The PDK used here is ASAP7 with modified .lib files: the timing, capacitance and power values were changed, while the .lef, .gds and wire RC files are unchanged. All results below are for the modified .lib, and differ from what the original PDK gives.

$ cat config.mk
export PLATFORM = asap7
export DESIGN_NAME = ucircuit2_recover
export DESIGN_NICKNAME = d
export VERILOG_FILES = /design/src/rtl/ucircuit2_pkg.sv /design/src/rtl/ucircuit2_recover_pipe_stage.sv /design/src/rtl/ucircuit2_recover.sv
export SDC_FILE = /design/constraint.sdc
export NUM_CORES = 1
export LEC_CHECK = 0
export BUFFER_PORTS_ARGS = -buffer_cell BUFx2_ASAP7_75t_R
export CAP_MARGIN = 10
export CORE_MARGIN = 1
export CORE_UTILIZATION = 58
export CORNER = TC
export DETAILED_ROUTE_END_ITERATION = 7
export PLACE_DENSITY = 0.9
export SLEW_MARGIN = 30
export SYNTH_ARGS = -nofsm -noshare
export SYNTH_HDL_FRONTEND = slang
export SYNTH_SLANG_ARGS = --single-unit
export TC_NLDM_LIB_FILES = /design/modified/asap7sc7p5t_AO_RVT_TT_nldm_211120.lib /design/modified/asap7sc7p5t_INVBUF_RVT_TT_nldm_220122.lib /design/modified/asap7sc7p5t_OA_RVT_TT_nldm_211120.lib /design/modified/asap7sc7p5t_SIMPLE_RVT_TT_nldm_211120.lib /design/modified/asap7sc7p5t_SEQ_RVT_TT_nldm_220123.lib
$ cat constraint.sdc
# times in ps, capacitances in fF
create_clock -name Clk -period 765 [get_ports Clk]
set_clock_uncertainty 15 [all_clocks]
set_input_delay 191.25 -clock Clk [delete_from_list [all_inputs] [get_ports Clk]]
set_output_delay 191.25 -clock Clk [all_outputs]
set_load 0.5 [all_outputs]
$ cat src/rtl/ucircuit2_pkg.sv
// Shared constants for the ucircuit2 adder / recover datapath pair.
package ucircuit2_pkg;
   localparam int DATAWIDTH = 32;
   localparam int BWIDTH    = 16;
   localparam int AWIDTH    = 8;
   localparam int CNTWIDTH  = 16;
   localparam logic [AWIDTH-1:0] A_MAX = {AWIDTH{1'b1}};
endpackage

$ cat src/rtl/ucircuit2_recover_pipe_stage.sv
// Data+valid pipeline register with load enable and async active-low reset.
module pipe_stage #(
   parameter int W = 8
) (
   input  logic         i_clk,
   input  logic         i_rst_n,
   input  logic         i_load,
   input  logic         i_valid,
   input  logic [W-1:0] i_data,
   output logic         o_valid,
   output logic [W-1:0] o_data
);

   // Capture valid and data together; hold both when not loading.
   always_ff @(posedge i_clk or negedge i_rst_n) begin
      if (!i_rst_n) begin
         o_valid <= 1'b0;
         o_data  <= '0;
      end else if (i_load) begin
         o_valid <= i_valid;
         o_data  <= i_data;
      end
   end

endmodule

$ cat src/rtl/ucircuit2_recover.sv
// Recovers the 8-bit operand a = c - b from the adder sum, clamping and
// flagging values that cannot be a legal a, and counting delivered flags.
// Two-stage valid/ready pipeline: SUB stage, then COMP/clamp stage.
module ucircuit2_recover
   import ucircuit2_pkg::*;
#(
   parameter int DATAWIDTH = ucircuit2_pkg::DATAWIDTH,
   parameter int BWIDTH    = ucircuit2_pkg::BWIDTH,
   parameter int AWIDTH    = ucircuit2_pkg::AWIDTH,
   parameter int CNTWIDTH  = ucircuit2_pkg::CNTWIDTH
) (
   input  logic                 Clk,
   input  logic                 Rst,
   input  logic [DATAWIDTH-1:0] c,
   input  logic [BWIDTH-1:0]    b,
   input  logic                 in_valid,
   output logic                 in_ready,
   output logic [AWIDTH-1:0]    a,
   output logic                 ovf,
   output logic                 out_valid,
   input  logic                 out_ready,
   input  logic                 clr,
   output logic [CNTWIDTH-1:0]  err_cnt
);

   // Largest legal a, widened to the difference width for the range compare.
   localparam logic [DATAWIDTH-1:0] L_A_MAX =
      {{(DATAWIDTH-AWIDTH){1'b0}}, {AWIDTH{1'b1}}};

   logic [DATAWIDTH-1:0] w_b_ext;
   logic [DATAWIDTH-1:0] w_d;
   logic                 w_brw;
   logic                 w_v1;
   logic                 w_v2;
   logic                 w_ld1;
   logic                 w_ld2;
   logic [DATAWIDTH-1:0] w_s1_d;
   logic                 w_s1_brw;
   logic [AWIDTH-1:0]    w_a;
   logic                 w_ovf;
   logic [CNTWIDTH-1:0]  r_err_cnt;

   // Stage 2 frees up when empty or drained; stage 1 when empty or moving on.
   assign w_ld2     = !w_v2 || out_ready;
   assign w_ld1     = !w_v1 || w_ld2;
   assign in_ready  = !w_v1 || !w_v2 || out_ready;
   assign out_valid = w_v2;
   assign err_cnt   = r_err_cnt;

   // SUB: modular difference plus unsigned borrow.
   assign w_b_ext = {{(DATAWIDTH-BWIDTH){1'b0}}, b};
   assign w_d     = c - w_b_ext;
   assign w_brw   = (c < w_b_ext);

   pipe_stage #(.W(DATAWIDTH + 1)) u_stage1 (
      .i_clk   (Clk),
      .i_rst_n (Rst),
      .i_load  (w_ld1),
      .i_valid (in_valid),
      .i_data  ({w_brw, w_d}),
      .o_valid (w_v1),
      .o_data  ({w_s1_brw, w_s1_d})
   );

   // COMP/clamp: borrow pins a to 0, oversize pins a to its maximum.
   always_comb begin
      w_a   = w_s1_d[AWIDTH-1:0];
      w_ovf = 1'b0;
      if (w_s1_brw) begin
         w_a   = '0;
         w_ovf = 1'b1;
      end else if (w_s1_d > L_A_MAX) begin
         w_a   = {AWIDTH{1'b1}};
         w_ovf = 1'b1;
      end
   end

   pipe_stage #(.W(AWIDTH + 1)) u_stage2 (
      .i_clk   (Clk),
      .i_rst_n (Rst),
      .i_load  (w_ld2),
      .i_valid (w_v1),
      .i_data  ({w_ovf, w_a}),
      .o_valid (w_v2),
      .o_data  ({ovf, a})
   );

   // Count delivered out-of-range results, saturating; clear wins.
   always_ff @(posedge Clk or negedge Rst) begin
      if (!Rst) begin
         r_err_cnt <= '0;
      end else if (clr) begin
         r_err_cnt <= '0;
      end else if (w_v2 && out_ready && ovf && (r_err_cnt != {CNTWIDTH{1'b1}})) begin
         r_err_cnt <= r_err_cnt + 1'b1;
      end
   end

endmodule
$ cat asap7_excerpts/config.mk
# Some lines of asap7/config.mk
# The design's config.mk overrides what is set with ?=.
export DONT_USE_CELLS          = *x1p*_ASAP7* *xp*_ASAP7*
export DONT_USE_CELLS          += SDF* ICG*
export PLACE_DENSITY ?= 0.60
export MIN_ROUTING_LAYER       ?= M2
export MIN_CLK_ROUTING_LAYER   ?= M4
export MAX_ROUTING_LAYER       ?= M7
$ cat asap7_excerpts/tech.lef
# Some lines of asap7/lef/asap7_tech_1x_201209.lef
LAYER M2
  TYPE ROUTING ;
  DIRECTION HORIZONTAL ;
  WIDTH 0.018 ;
  PITCH 0.045 0.036 ;
END M2
LAYER M3
  TYPE ROUTING ;
  DIRECTION VERTICAL ;
  PITCH 0.036 ;
  WIDTH 0.018 ;
END M3
LAYER M4
  TYPE ROUTING ;
  DIRECTION HORIZONTAL ;
  PITCH 0.048 ;
  WIDTH 0.024 ;
END M4
LAYER M5
  TYPE ROUTING ;
  DIRECTION VERTICAL ;
  PITCH 0.048 ;
  WIDTH 0.024 ;
END M5
LAYER M6
  TYPE ROUTING ;
  DIRECTION HORIZONTAL ;
  PITCH 0.064 ;
  WIDTH 0.032 ;
END M6
LAYER M7
  TYPE ROUTING ;
  DIRECTION VERTICAL ;
  PITCH 0.064 ;
  WIDTH 0.032 ;
  TYPE ROUTING ;
  DIRECTION VERTICAL ;
END M7
# Some lines of asap7/lef/asap7sc7p5t_28_R_1x_220121a.lef
SITE asap7sc7p5t
  CLASS CORE ;
  SIZE 0.054 BY 0.270 ;
END asap7sc7p5t
$ cat asap7_excerpts/setRC.tcl
# Some lines of asap7/setRC.tcl
# Resistance in kohm and capacitance in fF, per um of wire. Final timing uses extracted values instead.
set_layer_rc -layer M2 -resistance 4.62311E-02 -capacitance 1.84542E-01
set_layer_rc -layer M3 -resistance 3.63251E-02 -capacitance 1.53955E-01
set_layer_rc -layer M4 -resistance 2.03083E-02 -capacitance 1.89434E-01
set_layer_rc -layer M5 -resistance 1.93005E-02 -capacitance 1.71593E-01
set_layer_rc -layer M6 -resistance 1.18619E-02 -capacitance 1.76146E-01
set_layer_rc -layer M7 -resistance 1.25311E-02 -capacitance 1.47030E-01
set_wire_rc -signal -resistance 3.23151E-02 -capacitance 1.73323E-01
set_wire_rc -clock -resistance 5.13971E-02 -capacitance 1.44549E-01
$ cat asap7_excerpts/modified/cells.lib
/* modified .lib: these are not the original PDK's values */
/* An excerpt, not the whole library; the values are the modified ones that the flow read. Cells:
   for some kinds of gate, the type with the most total area after synthesis (run 1). It also covers
   part of the worst setup path after layout (run 1). Delay tables are given for some arcs of that
   path, cut to the rows and columns near its slews and loads. Where several tables fit an arc's
   edges, the slowest sets its delay; tables that set no delay on this path are left out. Further
   tables are examples, with their first few index points only. Units and nominal conditions, the
   same in each file, are given once. Everything else is left out. */
/* /design/modified/asap7sc7p5t_AO_RVT_TT_nldm_211120.lib (modified) */
library (asap7sc7p5t_AO_RVT_TT_nldm_211120) {
  delay_model : table_lookup;
  capacitive_load_unit (1,ff);
  leakage_power_unit : "1pW";
  time_unit : "1ps";
  voltage_unit : "1V";
  nom_voltage : 0.7;
  lu_table_template (delay_template_7x7_x1) {
    variable_1 : input_net_transition;
    variable_2 : total_output_net_capacitance;
  }
  power_lut_template (power_template_7x7_x1) {
    variable_1 : input_transition_time;
    variable_2 : total_output_net_capacitance;
  }
  cell (AO21x1_ASAP7_75t_R) {
    area : 0.08748;
    leakage_power () {
      value : 175.933;
    }
    pin (Y) {
      direction : output;
      function : "(A1 * A2) + (B)";
      timing () {
        related_pin : "A1";
        timing_sense : positive_unate;
        timing_type : combinational;
        cell_rise (delay_template_7x7_x1) {
          index_1 ("5, 10, 20");
          index_2 ("0.72, 1.44");
          values ( \
            "20.1942, 24.1578", \
            "21.536, 25.4977", \
            "24.0008, 27.9667" \
          );
        }
      }
      internal_power () {
        related_pin : "B";
        when : "(!A1 * !A2)";
        rise_power (power_template_7x7_x1) {
          index_1 ("5, 10, 20");
          index_2 ("0.72, 1.44, 2.88");
          values ( \
            "0.125329, 0.130356, 0.134472", \
            "0.120171, 0.124914, 0.129181", \
            "0.115117, 0.119114, 0.124498" \
          );
        }
      }
    }
    pin (A1) {
      direction : input;
      capacitance : 0.500422;
      rise_capacitance : 0.500422;
      fall_capacitance : 0.492731;
    }
    pin (A2) {
      direction : input;
      capacitance : 0.513018;
      rise_capacitance : 0.513018;
      fall_capacitance : 0.512649;
    }
    pin (B) {
      direction : input;
      capacitance : 0.513663;
      rise_capacitance : 0.508059;
      fall_capacitance : 0.513663;
    }
  }
}
/* /design/modified/asap7sc7p5t_INVBUF_RVT_TT_nldm_220122.lib (modified) */
library (asap7sc7p5t_INVBUF_RVT_TT_nldm_211120) {
  lu_table_template (delay_template_7x7_x1) {
    variable_1 : input_net_transition;
    variable_2 : total_output_net_capacitance;
  }
  cell (BUFx2_ASAP7_75t_R) {
    area : 0.0729;
    leakage_power () {
      value : 167.804;
    }
    pin (Y) {
      direction : output;
      function : "A";
      timing () {
        related_pin : "A";
        timing_sense : positive_unate;
        timing_type : combinational;
        cell_rise (delay_template_7x7_x1) {
          index_1 ("5, 10");
          index_2 ("1.44, 2.88, 5.76");
          values ( \
            "32.7357, 39.1449, 50.6943", \
            "36.172, 42.4465, 54.2075" \
          );
        }
      }
    }
    pin (A) {
      direction : input;
      capacitance : 0.427423;
      rise_capacitance : 0.427423;
      fall_capacitance : 0.427384;
    }
  }
  cell (INVx1_ASAP7_75t_R) {
    area : 0.04374;
    leakage_power () {
      value : 62.9253;
    }
    pin (Y) {
      direction : output;
      function : "!A";
      timing () {
        related_pin : "A";
        timing_sense : negative_unate;
        timing_type : combinational;
        cell_rise (delay_template_7x7_x1) {
          index_1 ("5, 10, 20");
          index_2 ("0.72, 1.44, 2.88");
          values ( \
            "9.60094, 13.6793, 21.6499", \
            "12.0921, 16.1461, 24.0649", \
            "16.1145, 21.2234, 29.4188" \
          );
        }
      }
    }
    pin (A) {
      direction : input;
      capacitance : 0.644725;
      rise_capacitance : 0.644725;
      fall_capacitance : 0.644433;
    }
  }
}
/* /design/modified/asap7sc7p5t_OA_RVT_TT_nldm_211120.lib (modified) */
library (asap7sc7p5t_OA_RVT_TT_nldm_211120) {
  lu_table_template (delay_template_7x7_x1) {
    variable_1 : input_net_transition;
    variable_2 : total_output_net_capacitance;
  }
  cell (OA21x2_ASAP7_75t_R) {
    area : 0.10206;
    leakage_power () {
      value : 307.632;
    }
    pin (Y) {
      direction : output;
      function : "(A1 * B) + (A2 * B)";
    }
    pin (A1) {
      direction : input;
      capacitance : 0.560231;
      rise_capacitance : 0.552616;
      fall_capacitance : 0.560231;
    }
    pin (A2) {
      direction : input;
      capacitance : 0.59074;
      rise_capacitance : 0.589763;
      fall_capacitance : 0.59074;
    }
    pin (B) {
      direction : input;
      capacitance : 0.578381;
      rise_capacitance : 0.578381;
      fall_capacitance : 0.570762;
    }
  }
  cell (OAI21x1_ASAP7_75t_R) {
    area : 0.11664;
    pin (Y) {
      direction : output;
      function : "(!A1 * !A2) + (!B)";
      timing () {
        related_pin : "A1";
        timing_sense : negative_unate;
        timing_type : combinational;
        cell_rise (delay_template_7x7_x1) {
          index_1 ("20, 40, 80");
          index_2 ("2.88, 5.76, 11.52");
          values ( \
            "43.9085, 64.5121, 105.66", \
            "56.0402, 77.1496, 117.927", \
            "73.9175, 100.71, 143.255" \
          );
        }
      }
    }
    pin (A1) {
      direction : input;
      capacitance : 1.12352;
      rise_capacitance : 1.12352;
      fall_capacitance : 1.10802;
    }
    pin (A2) {
      direction : input;
      capacitance : 0.962022;
      rise_capacitance : 0.962022;
      fall_capacitance : 0.961946;
    }
    pin (B) {
      direction : input;
      capacitance : 1.2632;
      rise_capacitance : 1.26104;
      fall_capacitance : 1.2632;
    }
  }
}
/* /design/modified/asap7sc7p5t_SIMPLE_RVT_TT_nldm_211120.lib (modified) */
library (asap7sc7p5t_SIMPLE_RVT_TT_nldm_211120) {
  lu_table_template (delay_template_7x7_x1) {
    variable_1 : input_net_transition;
    variable_2 : total_output_net_capacitance;
  }
  power_lut_template (power_template_7x7_x1) {
    variable_1 : input_transition_time;
    variable_2 : total_output_net_capacitance;
  }
  cell (AND2x2_ASAP7_75t_R) {
    area : 0.08748;
    leakage_power () {
      value : 337.019;
    }
    pin (Y) {
      direction : output;
      function : "(A * B)";
      timing () {
        related_pin : "B";
        timing_sense : positive_unate;
        timing_type : combinational;
        cell_rise (delay_template_7x7_x1) {
          index_1 ("5, 10, 20");
          index_2 ("1.44, 2.88");
          values ( \
            "32.377, 38.4095", \
            "35.1401, 41.1612", \
            "40.2305, 46.2071" \
          );
        }
      }
    }
    pin (A) {
      direction : input;
      capacitance : 0.502659;
      rise_capacitance : 0.502659;
      fall_capacitance : 0.488907;
    }
    pin (B) {
      direction : input;
      capacitance : 0.547375;
      rise_capacitance : 0.547066;
      fall_capacitance : 0.547375;
    }
  }
  cell (MAJx2_ASAP7_75t_R) {
    area : 0.13122;
    leakage_power () {
      value : 224.171;
    }
    pin (Y) {
      direction : output;
      function : "(A * B) + (A * C) + (B * C)";
      timing () {
        related_pin : "A";
        timing_sense : positive_unate;
        timing_type : combinational;
        cell_rise (delay_template_7x7_x1) {
          index_1 ("5, 10, 20");
          index_2 ("1.44, 2.88");
          values ( \
            "27.0401, 31.8382", \
            "28.8807, 33.6693", \
            "32.9169, 37.6868" \
          );
        }
      }
    }
    pin (A) {
      direction : input;
      capacitance : 0.519928;
      rise_capacitance : 0.519611;
      fall_capacitance : 0.519928;
    }
    pin (B) {
      direction : input;
      capacitance : 0.981108;
      rise_capacitance : 0.97333;
      fall_capacitance : 0.981108;
    }
    pin (C) {
      direction : input;
      capacitance : 0.834339;
      rise_capacitance : 0.834339;
      fall_capacitance : 0.833615;
    }
  }
  cell (NAND2x1_ASAP7_75t_R) {
    area : 0.08748;
    leakage_power () {
      value : 200.718;
    }
    pin (Y) {
      direction : output;
      function : "(!A) + (!B)";
      timing () {
        related_pin : "A";
        timing_sense : negative_unate;
        timing_type : combinational;
        cell_rise (delay_template_7x7_x1) {
          index_1 ("5, 10, 20");
          index_2 ("0.72, 1.44");
          values ( \
            "10.6884, 13.7415", \
            "12.4553, 15.6086", \
            "16.2232, 19.3171" \
          );
        }
      }
    }
    pin (A) {
      direction : input;
      capacitance : 0.990183;
      rise_capacitance : 0.990183;
      fall_capacitance : 0.953971;
    }
    pin (B) {
      direction : input;
      capacitance : 0.990331;
      rise_capacitance : 0.988843;
      fall_capacitance : 0.990331;
    }
  }
  cell (NOR2x1_ASAP7_75t_R) {
    area : 0.08748;
    leakage_power () {
      value : 197.771;
    }
    pin (Y) {
      direction : output;
      function : "(!A * !B)";
      timing () {
        related_pin : "A";
        timing_sense : negative_unate;
        timing_type : combinational;
        cell_rise (delay_template_7x7_x1) {
          index_1 ("5, 10, 20");
          index_2 ("0.72, 1.44, 2.88");
          values ( \
            "12.6298, 16.4477, 23.9691", \
            "14.6759, 18.524, 26.0845", \
            "17.9245, 22.2065, 29.8076" \
          );
        }
      }
    }
    pin (A) {
      direction : input;
      capacitance : 0.881197;
      rise_capacitance : 0.848094;
      fall_capacitance : 0.881197;
    }
    pin (B) {
      direction : input;
      capacitance : 0.895118;
      rise_capacitance : 0.895118;
      fall_capacitance : 0.892945;
    }
  }
  cell (OR3x1_ASAP7_75t_R) {
    area : 0.08748;
    leakage_power () {
      value : 159.046;
    }
    pin (Y) {
      direction : output;
      function : "(A) + (B) + (C)";
      timing () {
        related_pin : "B";
        timing_sense : positive_unate;
        timing_type : combinational;
        cell_fall (delay_template_7x7_x1) {
          index_1 ("40, 80, 160");
          index_2 ("1.44, 2.88");
          values ( \
            "51.1911, 59.029", \
            "60.2694, 68.3828", \
            "73.7334, 82.2359" \
          );
        }
      }
    }
    pin (A) {
      direction : input;
      capacitance : 0.449547;
      rise_capacitance : 0.449547;
      fall_capacitance : 0.447953;
    }
    pin (B) {
      direction : input;
      capacitance : 0.420327;
      rise_capacitance : 0.411725;
      fall_capacitance : 0.420327;
    }
    pin (C) {
      direction : input;
      capacitance : 0.420544;
      rise_capacitance : 0.411139;
      fall_capacitance : 0.420544;
    }
  }
  cell (OR4x1_ASAP7_75t_R) {
    area : 0.10206;
    pin (Y) {
      direction : output;
      function : "(A) + (B) + (C) + (D)";
      timing () {
        related_pin : "D";
        timing_sense : positive_unate;
        timing_type : combinational;
        cell_rise (delay_template_7x7_x1) {
          index_1 ("20, 40, 80, 160");
          index_2 ("0.72, 1.44, 2.88, 5.76");
          values ( \
            "25.9521, 30.0623, 37.8297, 52.9603", \
            "32.2463, 36.3854, 44.1766, 59.3181", \
            "40.6834, 44.8983, 52.7393, 67.8271", \
            "51.7054, 56.126, 63.9281, 79.0464" \
          );
        }
      }
    }
    pin (A) {
      direction : input;
      capacitance : 0.453093;
      rise_capacitance : 0.453093;
      fall_capacitance : 0.450298;
    }
    pin (B) {
      direction : input;
      capacitance : 0.41941;
      rise_capacitance : 0.411216;
      fall_capacitance : 0.41941;
    }
    pin (C) {
      direction : input;
      capacitance : 0.416311;
      rise_capacitance : 0.408142;
      fall_capacitance : 0.416311;
    }
    pin (D) {
      direction : input;
      capacitance : 0.431096;
      rise_capacitance : 0.421642;
      fall_capacitance : 0.431096;
    }
  }
  cell (OR5x1_ASAP7_75t_R) {
    area : 0.11664;
    pin (Y) {
      direction : output;
      function : "(A) + (B) + (C) + (D) + (E)";
      timing () {
        related_pin : "E";
        timing_sense : positive_unate;
        timing_type : combinational;
        cell_fall (delay_template_7x7_x1) {
          index_1 ("20, 40");
          index_2 ("2.88, 5.76");
          values ( \
            "78.8892, 94.4249", \
            "83.1258, 98.6595" \
          );
        }
      }
    }
    pin (A) {
      direction : input;
      capacitance : 0.392662;
      rise_capacitance : 0.392662;
      fall_capacitance : 0.391626;
    }
    pin (B) {
      direction : input;
      capacitance : 0.356947;
      rise_capacitance : 0.348199;
      fall_capacitance : 0.356947;
    }
    pin (C) {
      direction : input;
      capacitance : 0.355685;
      rise_capacitance : 0.346685;
      fall_capacitance : 0.355685;
    }
    pin (D) {
      direction : input;
      capacitance : 0.356163;
      rise_capacitance : 0.347351;
      fall_capacitance : 0.356163;
    }
    pin (E) {
      direction : input;
      capacitance : 0.384517;
      rise_capacitance : 0.375067;
      fall_capacitance : 0.384517;
    }
  }
  cell (TIEHIx1_ASAP7_75t_R) {
    area : 0.04374;
    leakage_power () {
      value : 1.2188;
    }
    pin (H) {
      direction : output;
      function : "1";
    }
  }
  cell (XNOR2x2_ASAP7_75t_R) {
    area : 0.16038;
    leakage_power () {
      value : 319.325;
    }
    pin (Y) {
      direction : output;
      function : "(A * B) + (!A * !B)";
      timing () {
        related_pin : "B";
        timing_sense : positive_unate;
        timing_type : combinational;
        when : "A";
        cell_rise (delay_template_7x7_x1) {
          index_1 ("10, 20");
          index_2 ("1.44, 2.88, 5.76");
          values ( \
            "28.1527, 32.6025, 40.2349", \
            "32.056, 36.4815, 44.1066" \
          );
        }
      }
      internal_power () {
        related_pin : "B";
        when : "!A";
        rise_power (power_template_7x7_x1) {
          index_1 ("5, 10");
          index_2 ("1.44, 2.88, 5.76");
          values ( \
            "0.695361, 0.706491, 0.717428", \
            "0.689739, 0.700408, 0.710944" \
          );
        }
      }
    }
    pin (A) {
      direction : input;
      capacitance : 1.06019;
      rise_capacitance : 1.05555;
      fall_capacitance : 1.06019;
    }
    pin (B) {
      direction : input;
      capacitance : 1.02498;
      rise_capacitance : 1.02498;
      fall_capacitance : 0.910989;
    }
  }
}
/* /design/modified/asap7sc7p5t_SEQ_RVT_TT_nldm_220123.lib (modified) */
library (asap7sc7p5t_SEQ_RVT_TT_nldm_220123) {
  lu_table_template (delay_template_7x7) {
    variable_1 : input_net_transition;
    variable_2 : total_output_net_capacitance;
  }
  power_lut_template (passive_power_template_7x1) {
    variable_1 : input_transition_time;
  }
  cell (DFFASRHQNx1_ASAP7_75t_R) {
    area : 0.37908;
    leakage_power () {
      value : 340.495;
    }
    pin (QN) {
      direction : output;
      function : "IQN";
      timing () {
        related_pin : "CLK";
        timing_sense : non_unate;
        timing_type : rising_edge;
        cell_fall (delay_template_7x7) {
          index_1 ("20, 40");
          index_2 ("2.88, 5.76");
          values ( \
            "101.952, 120.89", \
            "109.943, 128.887" \
          );
        }
      }
    }
    pin (CLK) {
      direction : input;
      capacitance : 0.425867;
      rise_capacitance : 0.425867;
      fall_capacitance : 0.424208;
      internal_power () {
        when : "(!D * !RESETN * !SETN * !QN)";
        rise_power (passive_power_template_7x1) {
          index_1 ("5, 10, 20");
          values ( \
            "0.3845, 0.380316, 0.373288" \
          );
        }
      }
    }
    pin (D) {
      direction : input;
      capacitance : 0.516745;
      rise_capacitance : 0.516745;
      fall_capacitance : 0.514055;
    }
    pin (RESETN) {
      direction : input;
      capacitance : 0.680607;
      rise_capacitance : 0.680607;
      fall_capacitance : 0.678338;
    }
    pin (SETN) {
      direction : input;
      capacitance : 0.993094;
      rise_capacitance : 0.991061;
      fall_capacitance : 0.993094;
    }
    ff (IQN,IQNN) {
      clear : "!SETN";
      clocked_on : "CLK";
      next_state : "!D";
      preset : "!RESETN";
    }
  }
}
# results with the modified .lib
Word-level counts from Yosys, hierarchy flattened:

Index checks and enable logic that the tools add are counted.

* multiplexer cells: 6
* $lt $le $gt $ge: 2
* reduce and logical (&&, ||, !) cells: 10
* equality and inequality tests: 1
* $add $sub $neg: 2

Operators by type and width (number)
* $gt 32x8->1 const B: 1
* $lt 32x16->1: 1
* $mux 16: 2
* $sub 32x16->32: 1
* $add 16x1->16 const B: 1
* $mux 8: 2
* $ne 16x16->1 const B: 1
* $logic_or 1x1->1: 4
* $logic_and 1x1->1: 3
* $logic_not 1->1: 2
* $mux 1: 2
* $reduce_bool 2->1: 1

* input bits: 53
* bits in registers: 60
* word-level logic and storage cells: 26

Longest topological paths before layout:

Gate-level depths: netlist (run 1).

* word-level depth: 5
* depth in mapped cells: 11
* depth with buffers taken out: 10

Modules after synthesis:

From an unflattened synthesis (run 1), not the netlist that was laid out.

* cell total of the unflattened synthesis: 532
* area, all modules: 68.205 µm²

By module, submodules not included
* ucircuit2_recover: area an instance 40.401 µm², cells each 344, sequential area each 6.065 µm², instances 1
* pipe_stage (u_stage1): area an instance 21.403 µm², cells each 145, sequential area each 12.889 µm², instances 1
* pipe_stage (u_stage2): area an instance 6.401 µm², cells each 43, sequential area each 3.791 µm², instances 1

Worst setup path before layout (run 1):

OpenSTA, ideal clock, no wires.

* path type: input to register
* start point: input port c[6]
* end point: register u_stage1.o_data[27]
* slack: 103.8 ps
* stages: 9
* data required time: 710.9 ps
* arrival time: 607.1 ps
* cells stage by stage: BUFx3 > XNOR2x2 > AND4x1 > INVx1 > OA211x2 > OA21x2 > OA211x2 > XOR2x2 > OA21x2

* cells in the longest elaborated chain, start to end: 1

RTL lines
* start, declared: RTL line ucircuit2_recover.sv:14 `input logic [DATAWIDTH-1:0] c,`
* $sub 32x16->32: RTL line ucircuit2_recover.sv:52 `assign w_d = c - w_b_ext;`
* end signal, assigned: RTL line ucircuit2_recover_pipe_stage.sv:21 `o_data <= i_data;`
* end, declared: RTL line ucircuit2_recover_pipe_stage.sv:11 `output logic [W-1:0] o_data`

Every way passes these cells.
A chain may end at the register's enable or synchronous reset.

Worst setup path after layout (run 1):

* start point: register r_err_cnt[1], in the netlist err_cnt[1]
* end point: register r_err_cnt[12], in the netlist err_cnt[12]

* cells in the longest elaborated chain, start to end: 3
* elaborated cells on any way between the ends: 6

RTL lines
* start, declared: RTL line ucircuit2_recover.sv:41 `logic [CNTWIDTH-1:0] r_err_cnt;`
* start signal, assigned: RTL line ucircuit2_recover.sv:95 `r_err_cnt <= r_err_cnt + 1'b1;`
* $add 16x1->16 or $ne 16x16->1 (tied branches): RTL line ucircuit2_recover.sv:95, ucircuit2_recover.sv:94
* $mux 16 or $logic_and 1x1->1 (tied branches): RTL line ucircuit2_recover.sv:94 `end else if (w_v2 && out_ready && ovf && (r_err_cnt != {CNTWIDTH{1'b1}})) begin`
* $mux 16 or $reduce_bool 2->1 (tied branches)

Several ways; a longest one is shown, not always the timed one. The select of a mux whose other input is x is not followed.

Use of the excerpt's cells after synthesis (run 1):

Cells by type
* DFFASRHQNx1: number 60, area 22.745 µm²
* XNOR2x2: number 38, area 6.094 µm²
* AO21x1: number 50, area 4.374 µm²
* AND2x2: number 35, area 3.062 µm²
* NOR2x1: number 31, area 2.712 µm²
* INVx1: number 60, area 2.624 µm²
* NAND2x1: number 26, area 2.274 µm²
* OR3x1: number 25, area 2.187 µm²
* OR4x1: number 16, area 1.633 µm²
* BUFx2: number 21, area 1.531 µm²
* MAJx2: number 11, area 1.443 µm²
* OA21x2: number 10, area 1.021 µm²
* OAI21x1: number 5, area 0.583 µm²
* OR5x1: number 5, area 0.583 µm²
* TIEHIx1: number 1, area 0.044 µm²
* other types (22): number 110, area 13.589 µm²
* all cells: number 504, area 66.499 µm²

Worst setup path after layout (run 1), arc by arc:

Extracted parasitics: loads include the wires, and delays are computed at the effective capacitance, not at the whole load.

* path type: register to register
* launch clock arrival: 118.7 ps

Arcs
* DFFASRHQNx1: arc CLK to QN, edges rise to fall, wire delay to the input 0.0 ps, slew at the input 34.4 ps, output load 3.08 fF, arc delay 108.9 ps, arrival at the output 227.6 ps
* OR3x1: arc B to Y, edges fall to fall, wire delay to the input 0.3 ps, slew at the input 56.3 ps, output load 2.32 fF, arc delay 59.6 ps, arrival at the output 287.5 ps
* OR5x1: arc E to Y, edges fall to fall, wire delay to the input 0.2 ps, slew at the input 31.4 ps, output load 3.97 fF, arc delay 86.9 ps, arrival at the output 374.6 ps
* OR5x1: arc D to Y, edges fall to fall, wire delay to the input 0.6 ps, slew at the input 54.0 ps, output load 1.86 fF, arc delay 78.6 ps, arrival at the output 453.8 ps
* OAI21x1: arc A1 to Y, edges fall to rise, wire delay to the input 0.1 ps, slew at the input 33.1 ps, output load 7.70 fF, arc delay 86.1 ps, arrival at the output 540.0 ps
* OR4x1: arc D to Y, edges rise to rise, wire delay to the input 0.7 ps, slew at the input 141.8 ps, output load 2.09 fF, arc delay 57.0 ps, arrival at the output 597.7 ps
* OR4x1: arc D to Y, edges rise to rise, wire delay to the input 0.2 ps, slew at the input 31.1 ps, output load 1.12 fF, arc delay 31.7 ps, arrival at the output 629.5 ps
* XNOR2x2: arc B to Y, edges rise to rise, wire delay to the input 0.1 ps, slew at the input 18.5 ps, output load 0.87 fF, arc delay 29.7 ps, arrival at the output 659.3 ps
* AND2x2: arc B to Y, edges rise to rise, wire delay to the input 0.1 ps, slew at the input 12.2 ps, output load 0.88 fF, arc delay 33.9 ps, arrival at the output 693.3 ps

* arrival time: 693.4 ps
* data required time: 842.8 ps
* slack: 149.4 ps

# results with the modified .lib
==> results of run 1 <==
## cell families after synthesis
group | Yosys count
adder cells (fa/ha/maj) | 12
AO/OA/AOI/OAI | 101
AND/OR/NAND/NOR | 196
other | 1
flip-flops | 60
XOR/XNOR | 49
buffers and inverters | 85
## worst max-delay path: stages, from the launching register on
cell	delay, ps
DFFASRHQNx1	109
OR3x1	60
OR5x1	87
OR5x1	79
OAI21x1	86
OR4x1	57
OR4x1	32
XNOR2x2	30
AND2x2	34
## layout by cell type (no fill, tap or decap), types with 12 or more instances in the layout
cell type | synthesis | layout
BUFx2 | 21 | 80
AND2x2 | 35 | 35
XNOR2x2 | 38 | 38
INVx1 | 60 | 59
DFFASRHQNx1 | 60 | 60
NOR2x1 | 31 | 31
TIEHIx1 | 1 | 60
AO21x1 | 50 | 50
NAND2x1 | 26 | 26
AND3x1 | 29 | 29
OR3x1 | 25 | 25
OR4x1 | 16 | 16
OR2x2 | 12 | 12
## power by group through the flow
stage | logic, mW | registers (mW) | clock network [mW]
6_report | 0.0859 | 0.129 | 0.0619
5_1_grt | 0.0895 | 0.129 | 0.0658
4_1_cts | 0.0857 | 0.129 | 0.0625
3_5_place_dp | 0.0855 | 0.133 | 0
3_3_place_gp | 0.0843 | 0.132 | 0
2_1_floorplan | 0.0711 | 0.131 | 0
## per-layer routing
metal / vias up / share of wire (%) / GRT usage [%]
M1: 1901 / - / -
M2: 2623 / 35 / 20.1
M3: 281 / 52 / 20.1
M4: 54 / 9.1 / 2.49
M5: 0 / 4.4 / 3.71
M6: 0 / 0 / 0
M7: - / 0 / 0
## cell type report
cell class                 instances  area, um^2
sequential                        60        22.7
fill                             578        35.0
multi-input combinational        358        39.2
inverter                          61        2.70
clock inverter                     2       0.117
clock buffer                      13        1.30
tie                               60        2.62
tap                               78        2.27
timing repair buffer              82        6.11
## sequential cells by signal, summed over array words and instances (netlist names)
name / count
u_stage1.o_data: 33
err_cnt: 16
u_stage2.o_data: 9
u_stage1.o_valid: 1
u_stage2.o_valid: 1
## how the worst min path moves through the flow
stage,depth (start not counted),start,end,slack [ps]
2_1_floorplan,1,u_stage1.o_valid,u_stage2.o_valid,60
3_3_place_gp,1,u_stage1.o_valid,u_stage2.o_valid,66
3_5_place_dp,1,u_stage1.o_valid,u_stage2.o_valid,66
4_1_cts,1,u_stage1.o_valid,u_stage2.o_valid,62
5_1_grt,1,u_stage1.o_valid,u_stage2.o_valid,67
6_report,1,u_stage1.o_valid,u_stage2.o_valid,62
==> impl_summary.txt, run 1 <==
----------------------------------------------------
[Power and ir drop]
  Peak VDD IR ... 1.65 mV
  Register share of total power ... 46.6%
  Relative contribution of the clock network to total power ... 22.4%
  Overall power consumption ... 0.277 mW
  Reported net switching power ... 0.0719 mW
  Design internal power ... 0.205 mW
  Proportion of total power due to net switching ... 26.0%
  Ratio of total power to cell area ... 3590 nW/um^2
  Leakage Power ... 81.6 nW
  Combinational power share ... 31.1%

[Synthesis]
  Synthesized area ... 66.5 um^2
  Asr flop ratio synth ... 100%
  Area share of xor/xnor cells in the synthesized design ... 11.8%
  Dominant combinational cell family by area after synthesis ... simple AND/OR/NAND/NOR gates
  Share of Yosys cell area claimed by the top area cell type ... 34.2%
  Most frequent cells after synthesis ... DFFASRHQNx1 (60), INVx1 (60), AO21x1 (50), XNOR2x2 (38), AND2x2 (35)
  Fraction of the mapped netlist area in compound gates ... 17.5%
  Synthesized-area fraction occupied by adder cells ... 2.48%
  Largest area contributor in the synthesized netlist ... DFFASRHQNx1
  Sequential-to-total area share from yosys stat ... 34.2%
  Leading cell types by total area after synthesis ... DFFASRHQNx1 (34%), XNOR2x2 (9.2%), AO21x1 (6.6%)
  Number of instances in the synthesized netlist ... 504
  Number of unique standard cell types used by synthesis ... 37
  Top flip-flop cell by instance count after synthesis ... DFFASRHQNx1
  Mean cell area of the mapped netlist ... 0.132 um^2
  Ys Warns ... 1
  Flops & latches, synth ... 60
  Share of synthesized cell area in and, or, nand and nor gates ... 27.1%

[Critical path]
  Type of element launching the critical path ... flip-flop
  Worst r2r dst ... err_cnt[12]
  Crit path required time ... 843 ps
  Critical Path Fanout Max ... 11
  Launch instance of the worst register-to-register path ... err_cnt[1]
  Setup slack of the worst register-to-register path ... 149 ps
  Number of cells on the worst reg-to-reg path ... 8
  Critical path arrival ... 693 ps
  Critical path type ... reg2reg
  Nature of the critical path endpoint ... flip-flop
  Launching element of the worst setup path ... err_cnt[1]
  Critical Path End ... err_cnt[12]

[Drt]
  Number of DRC markers in iteration 0 ... 77
  Detailed-routed wire length on M3 ... 638 um
  DRC ... 0
  Number of vias after detailed routing ... 4859
  Wire length on M4 ... 113 um
  WL M2 ... 433 um
  Total length of routed wires ... 1.24 mm
  Count of antenna-violating nets left after detailed routing ... 0
  Wire length per cell after detailed routing ... 1.73 um
  Count of TritonRoute iterations in the first routing pass ... 5
  Vias/cell ... 6.81

[GRT]
  Aggregate global routing overflow ... 0
  Pin count of the biggest net entering global routing ... 54
  Global-route wire length before repair ... 2.07 mm
  All-layer global routing usage ... 9.50%
  Number of global-route vias before repair ... 4656

[Layout]
  Post-route cell area ... 77.0 um^2
  Ant. Diodes ... 0
  Number of standard cells in the layout, taps in and fillers out ... 714
  Post-layout utilization of the core ... 68.8%
  Number of nets at the end of the flow ... 686
  Layout Area Growth over Synthesis ... 15.9%
  Fraction of layout instances using a drive strength above 1 ... 36.9%

[Timing]
  Final-report hold violation count ... 0
  Endpoints failing setup ... 0
  Worst hold margin ... 61.5 ps
  Fraction of the cycle the final worst path needs ... 80.5%
  Final worst-path setup slack ... 149 ps
  Max-slew violations ... 0
  Fin Setup TNS ... 0 ps
  Time the worst path needs with I/O delays and setup ... 616 ps
  Highest Clock Rate ... 1.62 GHz
  Slew Limit Headroom ... 43.8%
  Setup repair after global routing missed its margin ... no
  Least-Margin Pin Slew ... 180 ps

[Clock tree]
  Clock tree buffer depth ... 2
  Clock Pin Slew Worst Setup and Hold Paths ... 34 ps
  Sinks on the clock net ... 60
  Post-CTS sizing ... 0
  Number of buffers created by CTS ... 9
  Number of post-CTS setup repair buffers ... 0
  CTS tree ... built
  Maximum level of the CTS H-tree ... 3
  # hold bufs at CTS ... 0
  Latest clock arrival within the worst-skew pair ... 121 ps
  Root Driver ... BUFx4

[Floorplan]
  Die Area ... 161 um^2
  Initial Util ... 59.4%
  Area inside the core boundary ... 112 um^2
  FP Rows ... 39
  Top-Level Pins ... 80
  Floorplan die height ... 12.7 um
  Die X-Extent ... 12.7 um

[Job]
  Max-cap violation count ... 0

[Placed design]
  HPWL reported at the end of detailed placement ... 1.00 mm
  Number of port buffers ... 79
  Post-placement setup slack ... 57.9 ps
  Instance area at placement ... 75.6 um^2
  Number of placed instances, taps included ... 699
  Global placement routability congestion ... 0.554

[Outcome]
  Run status ... complete, no violations

[Hold path]
  Class of the most critical hold timing path ... reg2reg

----------------------------------------------------
Note: power is estimated with default switching activity, not from simulation.
==> run 2: changes to the inputs <==
==> constraint.sdc (replaced) <==
# times in ps, capacitances in fF
create_clock -name Clk -period 570 [get_ports Clk]
set_clock_uncertainty 15 [all_clocks]
set_input_delay 142.5 -clock Clk [delete_from_list [all_inputs] [get_ports Clk]]
set_output_delay 142.5 -clock Clk [all_outputs]
set_load 0.5 [all_outputs]
# results with the modified .lib
==> run 2 against run 1 <==
Worst setup slack got worse by 130 ps. Largest power group unchanged. Highest routed layer unchanged. Via count increased by 6.2%. Design area increased by 9.6%. Critical endpoint is now err_cnt[10]. Non-clock buffer count rose by 76. Sequential share of layout area shrank 2.6 points. Largest cell class unchanged. Die area is the same.
==> impl_summary.txt, run 2 (same netlist as run 1, synthesis figures left out) <==
----------------------------------------------------
[Clock tree]
  Post-CTS sizing ... 0 (unchanged)
  Sinks on the clock net ... 60 (unchanged)
  Root Driver ... BUFx4
  Maximum level of the CTS H-tree ... 3 (unchanged)
  Clock tree buffer depth ... 2 (unchanged)
  Number of buffers created by CTS ... 9 (unchanged)
  Clock Pin Slew Worst Setup and Hold Paths ... 36 ps (about the same)
  Latest clock arrival within the worst-skew pair ... 122 ps (about the same)
  CTS tree ... built
  # hold bufs at CTS ... 0 (unchanged)

[Floorplan]
  FP Rows ... 39 (unchanged)
  Initial Util ... 59.4% (unchanged)
  Die Area ... 161 um^2 (unchanged)
  Area inside the core boundary ... 112 um^2 (unchanged)
  Die X-Extent ... 12.7 um (unchanged)
  Floorplan die height ... 12.7 um (unchanged)
  Top-Level Pins ... 80 (unchanged)

[Drt]
  Total length of routed wires ... 1.33 mm (+7.7%)
  Count of antenna-violating nets left after detailed routing ... 0 (unchanged)
  DRC ... 0 (unchanged)
  Vias/cell ... 6.52 (-4.3%)
  Number of DRC markers in iteration 0 ... 104 (+35%)
  Number of vias after detailed routing ... 5160 (+6.2%)
  Wire length per cell after detailed routing ... 1.68 um (-2.9%)
  Count of TritonRoute iterations in the first routing pass ... 4 (-1)

[Power and ir drop]
  Ratio of total power to cell area ... 4730 nW/um^2 (+32%)
  Leakage Power ... 94.4 nW (+16%)
  Peak VDD IR ... 2.48 mV (+50%)

[Critical path]
  Cell-by-cell listing of the critical path ... OR3x1 -> OR5x1 -> OR5x1 -> OAI21x1 -> OR4x1 -> OR2x2 -> XNOR2x2 -> AND2x2
  Delay of the slowest critical-path stage ... 94 ps (-15 ps)
  Most used cell along the critical path ... OR5x1
  Crit path required time ... 650 ps (-193 ps)
  Critical Path Fanout Max ... 6 (-5)
  Critical path arrival ... 632 ps (-61 ps)
  Critical path type ... reg2reg
  Nature of the critical path endpoint ... flip-flop
  CP max stage cell ... DFFASRHQNx1
  Type of element launching the critical path ... flip-flop

[Layout]
  Fraction of layout instances using a drive strength above 1 ... 43.8% (+6.9 points)
  Most common cell after layout, fill and taps aside ... BUFx2
  Top library cells by usage in the layout, fill and taps aside ... BUFx2 (80), BUFx3 (73), DFFASRHQNx1 (60), TIEHIx1 (60), INVx1 (59)
  Most flops, register ... u_stage1.o_data
  Largest register FFs ... 33 (unchanged)
  Layout Area Growth over Synthesis ... 27.0%
  Ant. Diodes ... 0 (unchanged)
  Post-layout utilization of the core ... 75.4% (+6.6 points)
  Number of nets at the end of the flow ... 763 (+11%)
  Post-route cell area ... 84.4 um^2 (+9.6%)

[GRT]
  Global-route wire length before repair ... 2.24 mm (+8.3%)
  Pin count of the biggest net entering global routing ... 36 (-33%)
  Aggregate global routing overflow ... 0 (unchanged)
  Number of global-route vias before repair ... 5176 (+11%)
  All-layer global routing usage ... 10.2% (+0.73 points)

[Placed design]
  Global placement routability congestion ... 0.586 (+5.8%)
  HPWL reported at the end of detailed placement ... 1.11 mm (+11%)
  Instance area at placement ... 82.6 um^2 (+9.2%)
  Number of port buffers ... 79 (unchanged)

[Timing]
  Final-report hold violation count ... 0 (unchanged)
  Highest Clock Rate ... 1.81 GHz (+12%)
  Least-Margin Pin Slew ... 161 ps (-19.2 ps)
  Setup repair after global routing missed its margin ... no
  Slew Limit Headroom ... 49.8% (+6.0 points)
  Fraction of the cycle the final worst path needs ... 96.8% (+16 points)
  Endpoints failing setup ... 0 (unchanged)
  Max-slew violations ... 0 (unchanged)
  Time the worst path needs with I/O delays and setup ... 552 ps (-63.5 ps)

[Hold path]
  Class of the most critical hold timing path ... in2async

[Job]
  Max-cap violation count ... 0 (unchanged)

[Outcome]
  Run status ... complete, no violations

----------------------------------------------------
==> run 2: area by class of cell <==
| type | count | area [um^2] |
|---|---|---|
| Clock buffer | 16 | 1.65 |
| Fill cell | 520 | 27.6 |
| Inverter | 61 | 2.70 |
| Multi-Input combinational cell | 359 | 39.4 |
| Sequential cell | 60 | 22.7 |
| Tap cell | 78 | 2.27 |
| Tie cell | 60 | 2.62 |
| Timing Repair Buffer | 158 | 13.1 |
==> run 2: where the power goes <==
group	total (mW)	switching [mW]	internal (mW)	leakage [nW]
registers	0.173	0.00968	0.163	12.1
logic	0.135	0.0513	0.0833	79.9
clock network	0.0922	0.0385	0.0536	2.33
==> run 2: metrics by stage <==
step	power [mW]	hold WS (ps)	setup WS, ps	setup TNS (ps)	std cells
floorplan	0.273	60.5	-31.0	-38.7	563
global placement	0.308	65.6	-73.7	-388	774
detailed placement	0.311	67.4	-85.0	-507	774
CTS	0.399	17.2	3.00	0	790
global route	0.410	14.4	5.93	0	792
finish	0.399	16.9	18.0	0	792
==> run 2: repair_timing <==
action                                 4_1_cts  5_1_grt
setup buffers                                0        1
endpoints found under the hold margin        0        0
setup endpoints to repair                    0        5
==> run 2: per-layer routing <==
metal  wire length (um)  global-route usage [%]  part of all wire (%)
M7                    0                       0                     0
M6                    0                       0                     0
M5                   45                    3.48                   3.4
M4                  127                    2.17                   9.5
M3                  714                    22.6                    54
M2                  446                    21.4                    33
==> run 2: final timing paths <==
path / startpoint / end / slack (ps) / cells past startpoint
worst max-delay path: err_cnt[1] / err_cnt[10] / 18 / 8
worst min-delay path: Rst / err_cnt[9] / 17 / 1
worst max register to register: err_cnt[1] / err_cnt[10] / 18 / 8
worst min register to register: u_stage1.o_valid / u_stage2.o_valid / 62 / 1
max in group asynchronous: Rst / err_cnt[13] / 370 / 2
min in group Clk: clr / err_cnt[6] / 33 / 2
==> run 2: worst max-delay path: cells and delay by family (launching register included) <==
family	cells	cell delay (ps)
XOR/XNOR	1	29
AO/OA/AOI/OAI	1	54
AND/OR/NAND/NOR	6	334
flip-flops	1	94
==> run 3: changes to the inputs <==
--- a/config.mk
+++ b/config.mk
@@ -11,6 +11,7 @@
 export CORE_UTILIZATION = 58
 export CORNER = TC
 export DETAILED_ROUTE_END_ITERATION = 7
+export GPL_TIMING_DRIVEN = 0
 export PLACE_DENSITY = 0.9
 export SLEW_MARGIN = 30
 export SYNTH_ARGS = -nofsm -noshare
# results with the modified .lib
==> run 3 against run 2 <==
Wire length fell by 4.5%. First-iteration DRC count up 9.6%. Critical path depth up 1. Largest cell class unchanged. Largest power group unchanged.
==> impl_summary.txt, run 3 (same netlist as run 1, synthesis figures left out) <==
----------------------------------------------------
[Outcome]
  Run status ... complete, no violations

[Drt]
  Total length of routed wires ... 1.27 mm (-4.5%)
  Number of vias after detailed routing ... 4931 (-4.4%)
  Vias/cell ... 6.66 (+2.3%)
  DRC ... 0 (unchanged)
  Count of TritonRoute iterations in the first routing pass ... 3 (-1)
  Count of antenna-violating nets left after detailed routing ... 0 (unchanged)
  Wire length per cell after detailed routing ... 1.72 um (+2.2%)
  Number of DRC markers in iteration 0 ... 114 (+9.6%)

[Clock tree]
  Maximum level of the CTS H-tree ... 3 (unchanged)
  Clock Pin Slew Worst Setup and Hold Paths ... 37 ps (about the same)
  # hold bufs at CTS ... 0 (unchanged)
  Clock tree buffer depth ... 2 (unchanged)
  Latest clock arrival within the worst-skew pair ... 124 ps (+2 ps)
  Number of buffers created by CTS ... 9 (unchanged)
  Sinks on the clock net ... 60 (unchanged)
  CTS tree ... built
  Root Driver ... BUFx4

[Power and ir drop]
  Peak VDD IR ... 2.35 mV (-5.1%)
  Combinational power share ... 32.2% (-1.5 points)
  Relative contribution of the clock network to total power ... 22.8% (-0.3 points)
  Leakage Power ... 87.9 nW (-6.9%)
  Design internal power ... 0.281 mW (-6.1%)
  Ratio of total power to cell area ... 4760 nW/um^2 (+0.72%)
  Register share of total power ... 45.0% (+1.8 points)
  Reported net switching power ... 0.101 mW (+1.6%)
  Proportion of total power due to net switching ... 26.4% (+1.5 points)

[Placed design]
  Instance area at placement ... 78.0 um^2 (-5.6%)
  Number of port buffers ... 73 (-7.6%)
  HPWL reported at the end of detailed placement ... 1.05 mm (-5.2%)
  Global placement routability congestion ... 0.583 (-0.58%)
  Post-placement setup slack ... -141 ps (-56.3 ps)
  Number of placed instances, taps included ... 716 (-7.5%)

[Layout]
  Post-route cell area ... 80.3 um^2 (-4.9%)
  Ant. Diodes ... 0 (unchanged)
  Most flops, register ... u_stage1.o_data
  Number of standard cells in the layout, taps in and fillers out ... 740 (-6.6%)
  Most common cell after layout, fill and taps aside ... BUFx2
  Number of nets at the end of the flow ... 711 (-6.8%)
  Top library cells by usage in the layout, fill and taps aside ... BUFx2 (91), DFFASRHQNx1 (60), TIEHIx1 (60)
  Fraction of layout instances using a drive strength above 1 ... 39.7% (-4.1 points)
  Layout Area Growth over Synthesis ... 20.8%
  Largest register FFs ... 33 (unchanged)

[Critical path]
  Number of cells on the worst reg-to-reg path ... 9 (+1)
  Critical Path End ... err_cnt[5]
  Type of element launching the critical path ... flip-flop
  Launching element of the worst setup path ... err_cnt[1]
  Cell-by-cell listing of the critical path ... OR3x1 -> OR5x1 -> OR5x1 -> OAI21x1 -> BUFx6f -> OR3x2 -> OR2x2 -> XNOR2x2 -> AND2x4
  Crit path required time ... 656 ps (+6 ps)
  Setup slack of the worst register-to-register path ... 20 ps (+2 ps)
  Most used cell along the critical path ... OR5x1
  Critical path type ... reg2reg
  Critical Path Fanout Max ... 8 (+2)
  Nature of the critical path endpoint ... flip-flop
  CP max stage cell ... DFFASRHQNx1
  Launch instance of the worst register-to-register path ... err_cnt[1]
  Worst r2r dst ... err_cnt[5]
  Delay of the slowest critical-path stage ... 94 ps (about the same)
  Critical path arrival ... 636 ps (+4 ps)

[Timing]
  Endpoints failing setup ... 0 (unchanged)
  Final-report hold violation count ... 0 (unchanged)
  Max-slew violations ... 0 (unchanged)
  Worst hold margin ... 15.3 ps (-1.58 ps)
  Highest Clock Rate ... 1.82 GHz (+0.35%)
  Final worst-path setup slack ... 19.9 ps (+1.94 ps)
  Setup repair after global routing missed its margin ... no
  Least-Margin Pin Slew ... 95.9 ps (-64.8 ps)
  Slew Limit Headroom ... 70.0% (+20 points)
  Time the worst path needs with I/O delays and setup ... 550 ps (-1.94 ps)
  Fraction of the cycle the final worst path needs ... 96.5% (-0.34 points)

[GRT]
  Global-route wire length before repair ... 2.13 mm (-4.9%)
  Pin count of the biggest net entering global routing ... 23 (-36%)
  All-layer global routing usage ... 9.77% (-0.45 points)
  Aggregate global routing overflow ... 0 (unchanged)
  Number of global-route vias before repair ... 4863 (-6.0%)

[Job]
  Max-cap violation count ... 0 (unchanged)

[Floorplan]
  Initial Util ... 59.4% (unchanged)
  Area inside the core boundary ... 112 um^2 (unchanged)
  Die X-Extent ... 12.7 um (unchanged)
  Die Area ... 161 um^2 (unchanged)
  Floorplan die height ... 12.7 um (unchanged)
  FP Rows ... 39 (unchanged)
  Top-Level Pins ... 80 (unchanged)

[Hold path]
  Class of the most critical hold timing path ... in2async

----------------------------------------------------
run 3: critical path: cells and delay by family, from the launching register on:
family	cells	cell delay (ps)
XOR/XNOR	1	31
flip-flops	1	94
AND/OR/NAND/NOR	6	298
AO/OA/AOI/OAI	1	37
buffers and inverters	1	53
run 3: cell type report:
class                      count  area, um^2
timing repair inverter         1      0.0583
timing repair buffer          84        6.84
multi-input combinational    358        39.3
tie                           60        2.62
tap                           78        2.27
fill                         577        31.7
clock inverter                 4       0.277
buffer                        22        2.25
sequential                    60        22.7
inverter                      61        2.73
clock buffer                  12        1.22
run 3: worst min path at each step:
| stage | end | slack, ps | start |
|---|---|---|---|
| after global placement | u_stage2.o_valid | 62 | u_stage1.o_valid |
| after global routing | u_stage2.o_data[4] | 9 | Rst |
| after floorplan | u_stage2.o_valid | 60 | u_stage1.o_valid |
| final | u_stage2.o_data[4] | 15 | Rst |
| after detailed placement | u_stage2.o_valid | 62 | u_stage1.o_valid |
| after CTS | u_stage2.o_data[4] | 15 | Rst |
run 3: power groups by stage:
stage,Clock [mW],Combinational (mW),Sequential [mW]
detailed placement,0,0.120,0.178
floorplan,0,0.0971,0.176
finish,0.0871,0.123,0.172
CTS,0.0876,0.123,0.172
global route,0.0922,0.128,0.173
global placement,0,0.117,0.178
run 3: routing by layer:
layer	routed length, um	up-vias	track usage [%]
M1	-	1952	-
M2	436	2666	20.5
M3	671	272	21.2
M4	130	41	3.27
M5	34	0	2.62
M6	0	0	0
M7	0	-	0
run 3: stage by stage:
stage	utilization, %	setup TNS, ps	total power, mW
after floorplan	-	-38.7	0.273
after global placement	69.0	-1117	0.295
after detailed placement	69.6	-1287	0.298
after CTS	71.4	0	0.382
after global routing	71.7	0	0.393
final	71.7	0	0.383
run 3: repair_timing:
item | 4_1_cts | 5_1_grt
gates cloned | 1 | 0
gates resized for setup | 4 | 0
pin swaps | 0 | 2
setup endpoints to repair | 4 | 3
setup buffers | 6 | 3
